File: config.mk
export PLATFORM = ihp-sg13g2
export DESIGN_NAME = alu_result_stage
export DESIGN_NICKNAME = d
export VERILOG_FILES = /design/src/rtl/risc_pkg.sv /design/src/rtl/br_eval.sv /design/src/rtl/alu_result_stage.sv
export SDC_FILE = /design/constraint.sdc
export NUM_CORES = 1
export LEC_CHECK = 0
export ABC_AREA = 1
export ABC_CLOCK_PERIOD_IN_PS = 1000
export BUFFER_PORTS_ARGS = -buffer_cell sg13g2_buf_4
export CAP_MARGIN = 0
export CORE_ASPECT_RATIO = 0.9
export CORE_MARGIN = 20
export CORE_UTILIZATION = 50
export DETAILED_ROUTE_END_ITERATION = 10
export GPL_TIMING_DRIVEN = 0
export PLACE_DENSITY = 0.85
export RECOVER_POWER = 50
export SETUP_SLACK_MARGIN = 0.2
export SLEW_MARGIN = 20
export SYNTH_ARGS = -nofsm -noshare
export SYNTH_HDL_FRONTEND = slang
export SYNTH_SLANG_ARGS = --single-unit
export TNS_END_PERCENT = 10
File: constraint.sdc
create_clock -name clk -period 1 [get_ports clk]
set_input_delay 0.15 -clock clk [delete_from_list [all_inputs] [get_ports clk]]
set_output_delay 0.15 -clock clk [all_outputs]
set_load 0.01 [all_outputs]
File: src/rtl/risc_pkg.sv
// risc_pkg: shared constants for the 16-bit pipelined RISC datapath.
//   - ALU opcode encodings (as carried on in_alu_op)
//   - conditional-branch condition encodings (as carried on in_br_cond)
//   - bit positions inside the 5-bit architectural status register
package risc_pkg;

  // ALU opcodes
  localparam logic [2:0] ALU_AND = 3'd0;
  localparam logic [2:0] ALU_OR  = 3'd1;
  localparam logic [2:0] ALU_ADD = 3'd2;
  localparam logic [2:0] ALU_SUB = 3'd6;

  // Branch conditions
  localparam logic [2:0] BR_NEVER  = 3'd0;
  localparam logic [2:0] BR_EQ     = 3'd1;
  localparam logic [2:0] BR_NE     = 3'd2;
  localparam logic [2:0] BR_LT     = 3'd3;
  localparam logic [2:0] BR_GT     = 3'd4;
  localparam logic [2:0] BR_LE     = 3'd5;
  localparam logic [2:0] BR_GE     = 3'd6;
  localparam logic [2:0] BR_ALWAYS = 3'd7;

  // Status register layout: {lt, eq, gt, carry, ovf}
  localparam int STAT_LT    = 4;
  localparam int STAT_EQ    = 3;
  localparam int STAT_GT    = 2;
  localparam int STAT_CARRY = 1;
  localparam int STAT_OVF   = 0;
  localparam int STAT_W     = 5;

endpackage

File: src/rtl/br_eval.sv
// br_eval: combinational branch-decision mapping.
// Ports:
//   br_cond in 3 : condition code (never/eq/ne/lt/gt/le/ge/always)
//   lt, eq, gt in 1 : compare flags of the result being evaluated
//   taken out 1  : branch outcome
import risc_pkg::*;

module br_eval (
  input  logic [2:0] br_cond,
  input  logic       lt,
  input  logic       eq,
  input  logic       gt,
  output logic       taken
);

  // Decode the condition code against the compare flags
  always_comb begin
    taken = 1'b0;
    case (br_cond)
      BR_NEVER:  taken = 1'b0;
      BR_EQ:     taken = eq;
      BR_NE:     taken = ~eq;
      BR_LT:     taken = lt;
      BR_GT:     taken = gt;
      BR_LE:     taken = lt | eq;
      BR_GE:     taken = gt | eq;
      BR_ALWAYS: taken = 1'b1;
      default:   taken = 1'b0;
    endcase
  end

endmodule

File: src/rtl/alu_result_stage.sv
// alu_result_stage: execute-stage back end. Accepts one ALU result per cycle
// over valid/ready, buffers up to two results in a skid FIFO, updates the
// architectural status flags and resolves the branch decision at push time.
// Ports:
//   clk, rst_n                 : clock, asynchronous active-low reset
//   in_valid/in_ready          : upstream handshake (in_ready from count only)
//   in_data, in_rd             : result and destination register
//   in_lt/eq/gt/carry/ovf      : ALU flags
//   in_alu_op                  : opcode that produced the result
//   in_set_flags               : result updates status
//   in_br_cond                 : branch condition code
//   out_valid/out_ready        : downstream handshake
//   out_data/out_rd/out_br_taken : FIFO head entry
//   status                     : {lt, eq, gt, carry, ovf}
//   trap, trap_clr             : sticky overflow trap and its clear
// Build option: define ALU_RESULT_STAGE_OVF_TRAP_EN to enable the overflow
// trap; without it trap is tied low and trap_clr is ignored.
import risc_pkg::*;

module alu_result_stage #(
  parameter int DATA_W = 16,
  parameter int RD_W   = 3
) (
  input  logic              clk,
  input  logic              rst_n,
  input  logic              in_valid,
  output logic              in_ready,
  input  logic [DATA_W-1:0] in_data,
  input  logic              in_lt,
  input  logic              in_eq,
  input  logic              in_gt,
  input  logic              in_carry,
  input  logic              in_ovf,
  input  logic [2:0]        in_alu_op,
  input  logic              in_set_flags,
  input  logic [2:0]        in_br_cond,
  input  logic [RD_W-1:0]   in_rd,
  output logic              out_valid,
  input  logic              out_ready,
  output logic [DATA_W-1:0] out_data,
  output logic [RD_W-1:0]   out_rd,
  output logic              out_br_taken,
  output logic [4:0]        status,
  output logic              trap,
  input  logic              trap_clr
);

  logic [1:0][DATA_W-1:0] data_q, data_d;
  logic [1:0][RD_W-1:0]   rd_q, rd_d;
  logic [1:0]             taken_q, taken_d;
  logic                   wr_ptr_q, wr_ptr_d;
  logic                   rd_ptr_q, rd_ptr_d;
  logic [1:0]             count_q, count_d;
  logic [4:0]             status_q, status_d;
  logic                   push_s;
  logic                   pop_s;
  logic                   br_taken_s;

  br_eval u_br_eval (
    .br_cond (in_br_cond),
    .lt      (in_lt),
    .eq      (in_eq),
    .gt      (in_gt),
    .taken   (br_taken_s)
  );

  // Ready depends only on registered occupancy, never on out_ready
  assign in_ready     = (count_q != 2'd2);
  assign out_valid    = (count_q != 2'd0);
  assign push_s       = in_valid & in_ready;
  assign pop_s        = out_valid & out_ready;
  assign out_data     = data_q[rd_ptr_q];
  assign out_rd       = rd_q[rd_ptr_q];
  assign out_br_taken = taken_q[rd_ptr_q];
  assign status       = status_q;

  // Next-state for FIFO storage, pointers, occupancy and status flags
  always_comb begin
    data_d   = data_q;
    rd_d     = rd_q;
    taken_d  = taken_q;
    wr_ptr_d = wr_ptr_q;
    rd_ptr_d = rd_ptr_q;
    count_d  = count_q;
    status_d = status_q;

    if (push_s) begin
      data_d[wr_ptr_q]  = in_data;
      rd_d[wr_ptr_q]    = in_rd;
      taken_d[wr_ptr_q] = br_taken_s;
      wr_ptr_d          = ~wr_ptr_q;
    end else begin
      wr_ptr_d = wr_ptr_q;
    end

    if (pop_s) begin
      rd_ptr_d = ~rd_ptr_q;
    end else begin
      rd_ptr_d = rd_ptr_q;
    end

    case ({push_s, pop_s})
      2'b10:   count_d = count_q + 2'd1;
      2'b01:   count_d = count_q - 2'd1;
      default: count_d = count_q;
    endcase

    if (push_s && in_set_flags) begin
      status_d = 5'd0;
      status_d[STAT_LT]    = in_lt;
      status_d[STAT_EQ]    = in_eq;
      status_d[STAT_GT]    = in_gt;
      status_d[STAT_CARRY] = in_carry;
      status_d[STAT_OVF]   = in_ovf;
    end else begin
      status_d = status_q;
    end
  end

  // FIFO, pointer, occupancy and status registers
  always_ff @(posedge clk or negedge rst_n) begin
    if (!rst_n) begin
      data_q   <= '0;
      rd_q     <= '0;
      taken_q  <= 2'b00;
      wr_ptr_q <= 1'b0;
      rd_ptr_q <= 1'b0;
      count_q  <= 2'd0;
      status_q <= 5'd0;
    end else begin
      data_q   <= data_d;
      rd_q     <= rd_d;
      taken_q  <= taken_d;
      wr_ptr_q <= wr_ptr_d;
      rd_ptr_q <= rd_ptr_d;
      count_q  <= count_d;
      status_q <= status_d;
    end
  end

`ifdef ALU_RESULT_STAGE_OVF_TRAP_EN
  logic trap_q, trap_d;
  logic trap_set_s;

  // Only arithmetic ops can raise the overflow trap
  assign trap_set_s = push_s & in_ovf & ((in_alu_op == ALU_ADD) | (in_alu_op == ALU_SUB));
  assign trap       = trap_q;

  // Sticky trap: set has priority over clear
  always_comb begin
    trap_d = trap_q;
    if (trap_set_s) begin
      trap_d = 1'b1;
    end else if (trap_clr) begin
      trap_d = 1'b0;
    end else begin
      trap_d = trap_q;
    end
  end

  // Trap flag register
  always_ff @(posedge clk or negedge rst_n) begin
    if (!rst_n) begin
      trap_q <= 1'b0;
    end else begin
      trap_q <= trap_d;
    end
  end
`else
  logic [3:0] unused_trap_inputs_s;

  assign trap                 = 1'b0;
  assign unused_trap_inputs_s = {trap_clr, in_alu_op};
`endif

endmodule

======== Word level (Yosys, flattened, before mapping) ========
Cells that the tools add are included.
word-level totals
  logic and storage cells ................. 53
  flip-flop bits (word level) ............. 49
  output and inout port bits .............. 28
cells by class
  order comparisons ....................... 3
  bitwise gates (word level) .............. 7
  equal/unequal tests ..................... 10
  multiplexer cells ....................... 17
  add/subtract/negate cells ............... 2
  reduce and logical (&&, ||, !) cells .... 5
operators with widths
  kind                 count
  $mux 16              3
  $bwmux 32            1
  $demux 16 s1         1
  $eq 3x3->1 const B   4
  $mux 3               3
  $pmux 1 s8           1
  $bwmux 6             1
  $eq 3x2->1 const B   2
  $lt 1x2->1 const B   2
  $pmux 2 s2           1
  $reduce_bool 2->1    2
  $demux 3 s1          1
  $eq 3x1->1 const B   1
  $logic_not 3->1      1
  $mux 1               3
  $not 1->1            3
  $add 2x1->2 const B  1
  $and 1x1->1          2
  $bwmux 2             1
  $eq 2x1->1 const B   1
  $eq 2x2->1 const B   1
  $logic_and 1x1->1    2
  $ne 2x2->1 const B   1
  $or 1x1->1           2
  3 further kinds      3

======== Longest topological paths before layout ========
Gate-level depths: netlist of run 1.
  depth in word-level cells ............... 5
  depth in mapped cells ................... 9
  mapped depth without buffers ............ 8

======== Cells and area by module ========
A second synthesis of run 1 with hierarchy kept.
second synthesis, totals
  cells, all modules ...................... 263
  area total of the unflattened synthesis .. 4461.6 um2
by module, submodules not included
  module            times used  area each (um2)  sequential area each (um2)  cells an instance
  alu_result_stage  1           4336.4           2400.5                      247
  br_eval           1           125.2            0.0                         16

======== Worst setup path after synthesis of run 1 ========
OpenSTA, ideal clock, no wires.
  path kind ............................... register to register
  from .................................... reg count_q[0]
  to ...................................... reg data_q[10] (netlist bit)
  clock period less this slack ............ 0.823 ns
  slack ................................... 0.177 ns
  stages on the path, launching flop included .. 8
  data required time ...................... 0.878 ns
  data arrival time ....................... 0.701 ns
  cell sequence ........................... dfrbpq_1 -> inv_2 -> nand2_2 -> nand2_2 -> nor2_2 -> buf_4 -> buf_8 -> a21oi_1
on the way
  cells in the longest elaborated chain, start to end .. 2
RTL lines
  what                      RTL line                 text
  start: declaration        alu_result_stage.sv:53   logic [1:0] count_q, count_d;
  start signal: assignment  alu_result_stage.sv:136  count_q <= count_d;
  $ne 2x2->1                alu_result_stage.sv:68   assign in_ready = (count_q != 2'd2);
  via in_ready              alu_result_stage.sv:27   output logic in_ready,
  $and 1x1->1               alu_result_stage.sv:70   assign push_s = in_valid & in_ready;
  end signal: assignment    alu_result_stage.sv:131  data_q <= data_d;
  end: declaration          alu_result_stage.sv:48   logic [1:0][DATA_W-1:0] data_q, data_d;
The timed path passes the listed nets, and every way through them passes these cells.
A chain may end at the register's enable or synchronous reset.

======== Final worst setup path of run 1 ========
  from .................................... reg count_q[0]
  to ...................................... reg taken_q[1]
on the way
  cells in the longest elaborated chain, start to end .. 2
RTL lines
  what                    RTL line                 text
  $ne 2x2->1              alu_result_stage.sv:68
  $and 1x1->1             alu_result_stage.sv:70
  end signal: assignment  alu_result_stage.sv:133  taken_q <= taken_d;
  end: declaration        alu_result_stage.sv:50   logic [1:0] taken_q, taken_d;
Every way passes these cells.

==> results.cfg, run 1 <==
[run_status]
status = finished, violations left
violations = setup timing

[hold_path]
hold_class = primary input to flip-flop
hold_start = in_gt
holdPathEnd = status[2]
whs_path_depth = 3

[worst_setup_path]
slowest_stage = dfrbpq_2
critical_path_class = flip-flop to flip-flop
setup.worst_path.end_class = flip-flop
path_delay_family = simple AND/OR/NAND/NOR gates
path_common_cell = nand2_2
r2r-start = count_q[0]
crit_path_max_fanout = 8
path_cells = inv_4 -> nand2_2 -> nand2_2 -> inv_2 -> nand2_2 -> buf_8 -> buf_16 -> inv_4 -> nand3_1 -> nand2_1
rr_worst_depth = 10
slowest_delay_ps = 210
cp.depth = 10
timing.rr.end = taken_q[1]
cp.required_ps = 1120
critPathLaunch = count_q[0]
crit_arrival_ps = 1200
start_kind = flip-flop
crit_buf_inv = 5
ff2ff_setup_slack_ps = -80

[synth]
synthCells = 232
synth_top_cell_area_share_pct = 58.88
syn_nets = 268
ys_seq_elements = 49
ys_warn_count = 1
synth_cell_type_count = 19
ys_seq_area_share_pct = 58.88
syn_area_mm2 = 0.004077
avgSynthCellArea_um2 = 17.57
synth_area_leaders = dfrbpq_1, mux2_1, nand2_1
synth_area_leader_cell = dfrbpq_1

[final_layout]
final_core_util_pct = 82.67
diodes = 0
design_area_mm2 = 0.006205
final_cell_mix = buf_4, dfrbpq_1, inv_1, o21ai_1, nand2_1
fin_nets = 372
final_common_cell = buf_4
drive_gt1_share_pct = 44.28
area_growth_syn_to_layout_pct = 52.20
finalNonFillerCells = 341

[placement]
dpl.cell_count = 309
io_buffers = 58
gp_congestion = 0.5121
post-place-ws_ps = -370.7
placed_area_mm2 = 0.005080
dp_hpwl_um = 6526

[cts]
clk_pin_slew_ps = 50
clock_latency_ps = 240
numCtsBuffers = 9
cts_tree = built
clockBufferDepth = 2
cts-root-buf = buf_4
h-tree-depth = 3
clock-sinks = 49

[timing]
finClkSkew_ps = 3.943
drv_slew = 0
hold_violations = 0
relSlewSlack_pct = 90.38
finalSetupViolCount = 36
fin_tns_setup_ps = -906.7
fin_crit_ps = 1077
fmax_mhz = 928.6
worst_pin_slew_ps = 241.1
drv_fanout = 0
hold_ws_ps = 74.51
post-route-period-util_pct = 107.7
setup_ws_ps = -76.86
rsz0062_at_grt = true

[global_routing]
grt_overflow = 0
grt_usage_pct = 8.781
antenna_found_initial = 0
grt_pass1_vias = 2118
grt_pass1_wl_um = 15620
grt_max_degree = 9

[floorplan]
io_pins = 64
start_util_pct = 54.31
fp.dieH_um = 125.7
die_w_um = 135.2
num_rows = 21
core_mm2 = 0.007506
taps = 0
die-area_mm2 = 0.01699

[pwr]
powerDensity_mw_per_mm2 = 1509
ir_drop_mv = 10.14
power_mw = 9.366
cellLeakagePower_nw = 158.4

[route]
drc = 0
routed_wl_um = 10630
drt-vias-per-instance = 5.915
metal4WireLength_um = 618
wl_per_cell_um = 31.17
drt_iter0_drc = 142
ant_nets = 0
firstDrtPassIters = 4
wl_metal3_um = 4262
metal2Wirelength_um = 5747
vias = 2017

[job]
cap_violations = 0
## cells in the mapped netlist, drive strengths merged
| library cell | number |
|---|---|
| nand3 | 3 |
| mux2 | 20 |
| nand2 | 38 |
| xnor2 | 3 |
| tielo | 1 |
| nor2 | 25 |
| nor2b | 2 |
| inv | 31 |
| dfrbpq | 49 |
| buf | 11 |
| xor2 | 1 |
| a21oi | 21 |
| o21ai | 27 |
## routing by layer
layer / GRT usage (%) / share of wire [%] / up-vias
Metal5: 0 / 0 / -
Metal4: 0.8813 / 5.8 / 0
Metal3: 12.29 / 40 / 78
Metal2: 23.33 / 54 / 938
Metal1: - / - / 1001
## registers in the layout, summed over array words and instances (netlist names)
signal and flops:
count_q 2, status 5, wr_ptr_q 1, rd_ptr_q 1, taken_q 2, data_q 32
rd_q 6
## area by class of cell
cell class	instances	area, um^2
Clock buffer	9	130.6
Tie cell	1	7.258
Buffer	11	250.4
Timing Repair Buffer	93	1637
Fill cell	231	1301
Inverter	31	181.4
Sequential cell	49	2406
Multi-Input combinational cell	140	1555
Clock inverter	7	38.10
## kinds of logic after synthesis
| logic type | share of synthesized area, % |
|---|---|
| mux | 8.901 |
| other cells | 0.1780 |
| xor+xnor | 1.424 |
| compound gates | 10.68 |
| simple gates | 12.77 |
| flops | 58.88 |
| buf+inv | 7.165 |
## worst max-delay path by stage
stage                  to  slack (ps)
2_1_floorplan  taken_q[1]         180
3_3_place_gp    out_rd[0]          30
3_5_place_dp   data_q[12]        -370
4_1_cts         out_rd[0]         -30
5_1_grt        taken_q[1]        -130
6_report       taken_q[1]         -80
## timing repair
action,in CTS,in global routing
hold buffers,0,0
resized for setup,93,23
cloned,0,0
setup buffers,14,2
pin swaps,34,22
endpoints found under the setup margin,75,68
## worst register-to-register path: cells and delay by family (launching register included)
family	cells	stage delay (ps)
AND/OR/NAND/NOR	5	410
flip-flops	1	210
buffers and inverters	5	340
## report_power, final
part	total [mW]	switching, mW	internal, mW
Combinational	4.27	1.67	2.60
Clock	0.800	0.447	0.353
Sequential	4.29	0.418	3.87
Power figures use the tool's default switching activity.
==> inputs of run 2 (changes only) <==
--- a/config.mk
+++ b/config.mk
@@ -7,7 +7,7 @@
 export LEC_CHECK = 0
 export ABC_AREA = 1
 export ABC_CLOCK_PERIOD_IN_PS = 1000
-export BUFFER_PORTS_ARGS = -buffer_cell sg13g2_buf_4
+export BUFFER_PORTS_ARGS = -buffer_cell sg13g2_buf_2
 export CAP_MARGIN = 0
 export CORE_ASPECT_RATIO = 0.9
 export CORE_MARGIN = 20
@@ -17,7 +17,6 @@
 export PLACE_DENSITY = 0.85
 export RECOVER_POWER = 50
 export SETUP_SLACK_MARGIN = 0.2
-export SLEW_MARGIN = 20
 export SYNTH_ARGS = -nofsm -noshare
 export SYNTH_HDL_FRONTEND = slang
 export SYNTH_SLANG_ARGS = --single-unit
==> run 2 against run 1 <==
Routed wire length shrank 12%. Global-route usage decreased by 1.2 points. Clock power is essentially flat. Largest power group unchanged. First-iteration DRC count is 30% lower. Critical path type unchanged. Non-clock buffer count up 3. The flow still finishes with violations (setup timing). Largest cell class unchanged. Clock-buffer cell count unchanged. Cell count grew 0.88%. Highest routed layer unchanged. Sequential cell count unchanged. Register-to-register slack gained 50 ps. Critical path depth fell by 1.
==> results.cfg, run 2 (synthesis gave the netlist of run 1 again) <==
[run_status]
status = finished, violations left
violations = setup timing

[route]
wl_metal3_um = 3831
drc = 0
vias = 1941
drt-vias-per-instance = 5.642
ant_nets = 0
metal4WireLength_um = 207
drt_iter0_drc = 99
metal2Wirelength_um = 5277
routed_wl_um = 9316
firstDrtPassIters = 4
wl_per_cell_um = 27.08

[floorplan]
die_w_um = 135.2
start_util_pct = 54.31
taps = 0
num_rows = 21
die-area_mm2 = 0.01699
core_mm2 = 0.007506
io_pins = 64
fp.dieH_um = 125.7

[timing]
drv_fanout = 0
fmax_mhz = 973.3
drv_slew = 0
hold_ws_ps = 97.15
fin_crit_ps = 1027
finalSetupViolCount = 14
finClkSkew_ps = 6.310
worst_pin_slew_ps = 244.7
hold_violations = 0
setup_ws_ps = -27.41
fin_tns_setup_ps = -104.4
post-route-period-util_pct = 102.7
rsz0062_at_grt = true
relSlewSlack_pct = 90.24

[global_routing]
grt_usage_pct = 7.574
grt_pass1_wl_um = 14030
grt_pass1_vias = 2003
antenna_found_initial = 0
grt_max_degree = 9
grt_overflow = 0

[worst_setup_path]
path_common_cell = buf_16
slowest_delay_ps = 210
path_cells = inv_4 -> nand2_2 -> nand2_2 -> nor2_2 -> buf_8 -> buf_16 -> buf_16 -> buf_16 -> a21oi_1
critical_path_class = flip-flop to flip-flop
slowest_stage = dfrbpq_2
start_kind = flip-flop
crit_path_max_fanout = 8
cp.required_ps = 1100
setup.worst_path.end_class = flip-flop
crit_arrival_ps = 1130
path_delay_family = buffers and inverters
crit_buf_inv = 5

[final_layout]
top_register = data_q
area_growth_syn_to_layout_pct = 41.26
largest_reg_flops = 32
final_core_util_pct = 76.72
diodes = 0
fin_nets = 375
final_common_cell = buf_2
final_cell_mix = buf_2, dfrbpq_1, inv_1, nand2_1, o21ai_1
finalNonFillerCells = 344
design_area_mm2 = 0.005759
drive_gt1_share_pct = 37.50

[pwr]
power_frac_comb_pct = 41.9
power.switching_mw = 2.307
seqPwrFrac_pct = 48.9
swShare_pct = 26.63
clockPowerShare_pct = 9.2
ir_drop_mv = 11.96
powerDensity_mw_per_mm2 = 1504
cellLeakagePower_nw = 169.3
intPower_mw = 6.356
power_mw = 8.663

[hold_path]
hold_class = primary input to flip-flop

[placement]
io_buffers = 58
dp_hpwl_um = 6273
gp_congestion = 0.5129
post-place-ws_ps = -395.2
dpl.cell_count = 309
placed_area_mm2 = 0.004765

[cts]
clock-sinks = 49
clockBufferDepth = 2
clock_latency_ps = 220
h-tree-depth = 3
cts_tree = built
cts-root-buf = buf_4
cts_hold_buffers = 0
numCtsBuffers = 9
clk_pin_slew_ps = 50

[job]
cap_violations = 0
==> run 2: changes by cell type in the layout (fill, tap and decap cells not counted) <==
| cell | change |
|---|---|
| nand2_1 | +9 |
| a21oi_1 | +6 |
| buf_16 | -1 |
| nor2_2 | -4 |
| nand2_2 | -9 |
| nor2_1 | +4 |
| buf_1 | +6 |
| a21oi_2 | -6 |
| buf_8 | -4 |
| buf_2 | +55 |
| buf_4 | -53 |
==> run 2: repair_timing <==
action | CTS | global route
resized for setup | 78 | 9
setup buffers | 11 | 8
pin swaps | 23 | 8
endpoints found under the setup margin | 65 | 76
==> run 2: per-layer routing <==
| metal | share of wire (%) | up-vias | track usage (%) |
|---|---|---|---|
| Metal1 | - | 1006 | - |
| Metal2 | 57 | 889 | 20.35 |
| Metal3 | 41 | 46 | 10.95 |
| Metal4 | 2.2 | 0 | 0.08262 |
| Metal5 | 0 | - | 0 |
==> run 2: path summary, 6_finish.rpt <==
| path | startpoint | to | slack (ps) | cells past startpoint |
|---|---|---|---|---|
| min | in_gt | status[2] | 100 | 3 |
| min reg2reg | status[3] | status[3] | 290 | 2 |
| max in group asynchronous | rst_n | data_q[11] | 270 | 4 |
| min in group asynchronous | rst_n | data_q[2] | 260 | 2 |
| max | count_q[0] | data_q[9] | -30 | 9 |
| max reg2reg | count_q[0] | data_q[9] | -30 | 9 |
==> run 2: layout make-up <==
| type | instances | area (um^2) |
|---|---|---|
| Sequential cell | 49 | 2406 |
| Fill cell | 283 | 1747 |
| Multi-Input combinational cell | 140 | 1475 |
| Timing Repair Buffer | 96 | 1256 |
| Buffer | 11 | 264.9 |
| Inverter | 31 | 181.4 |
| Clock buffer | 9 | 130.6 |
| Clock inverter | 7 | 38.10 |
| Tie cell | 1 | 7.258 |
==> run 2: worst min-delay path, stage by stage <==
cell     delay [ps]
buf_2            60
inv_1            30
o21ai_1          50
==> run 2: power groups by stage <==
stage	sequential, mW	clock, mW	combinational [mW]
after floorplan	4.12	0	1.48
after CTS	4.20	0.802	3.44
after global routing	4.29	0.881	3.88
after detailed placement	4.20	0	2.44
final	4.24	0.798	3.63
after global placement	4.17	0	2.30
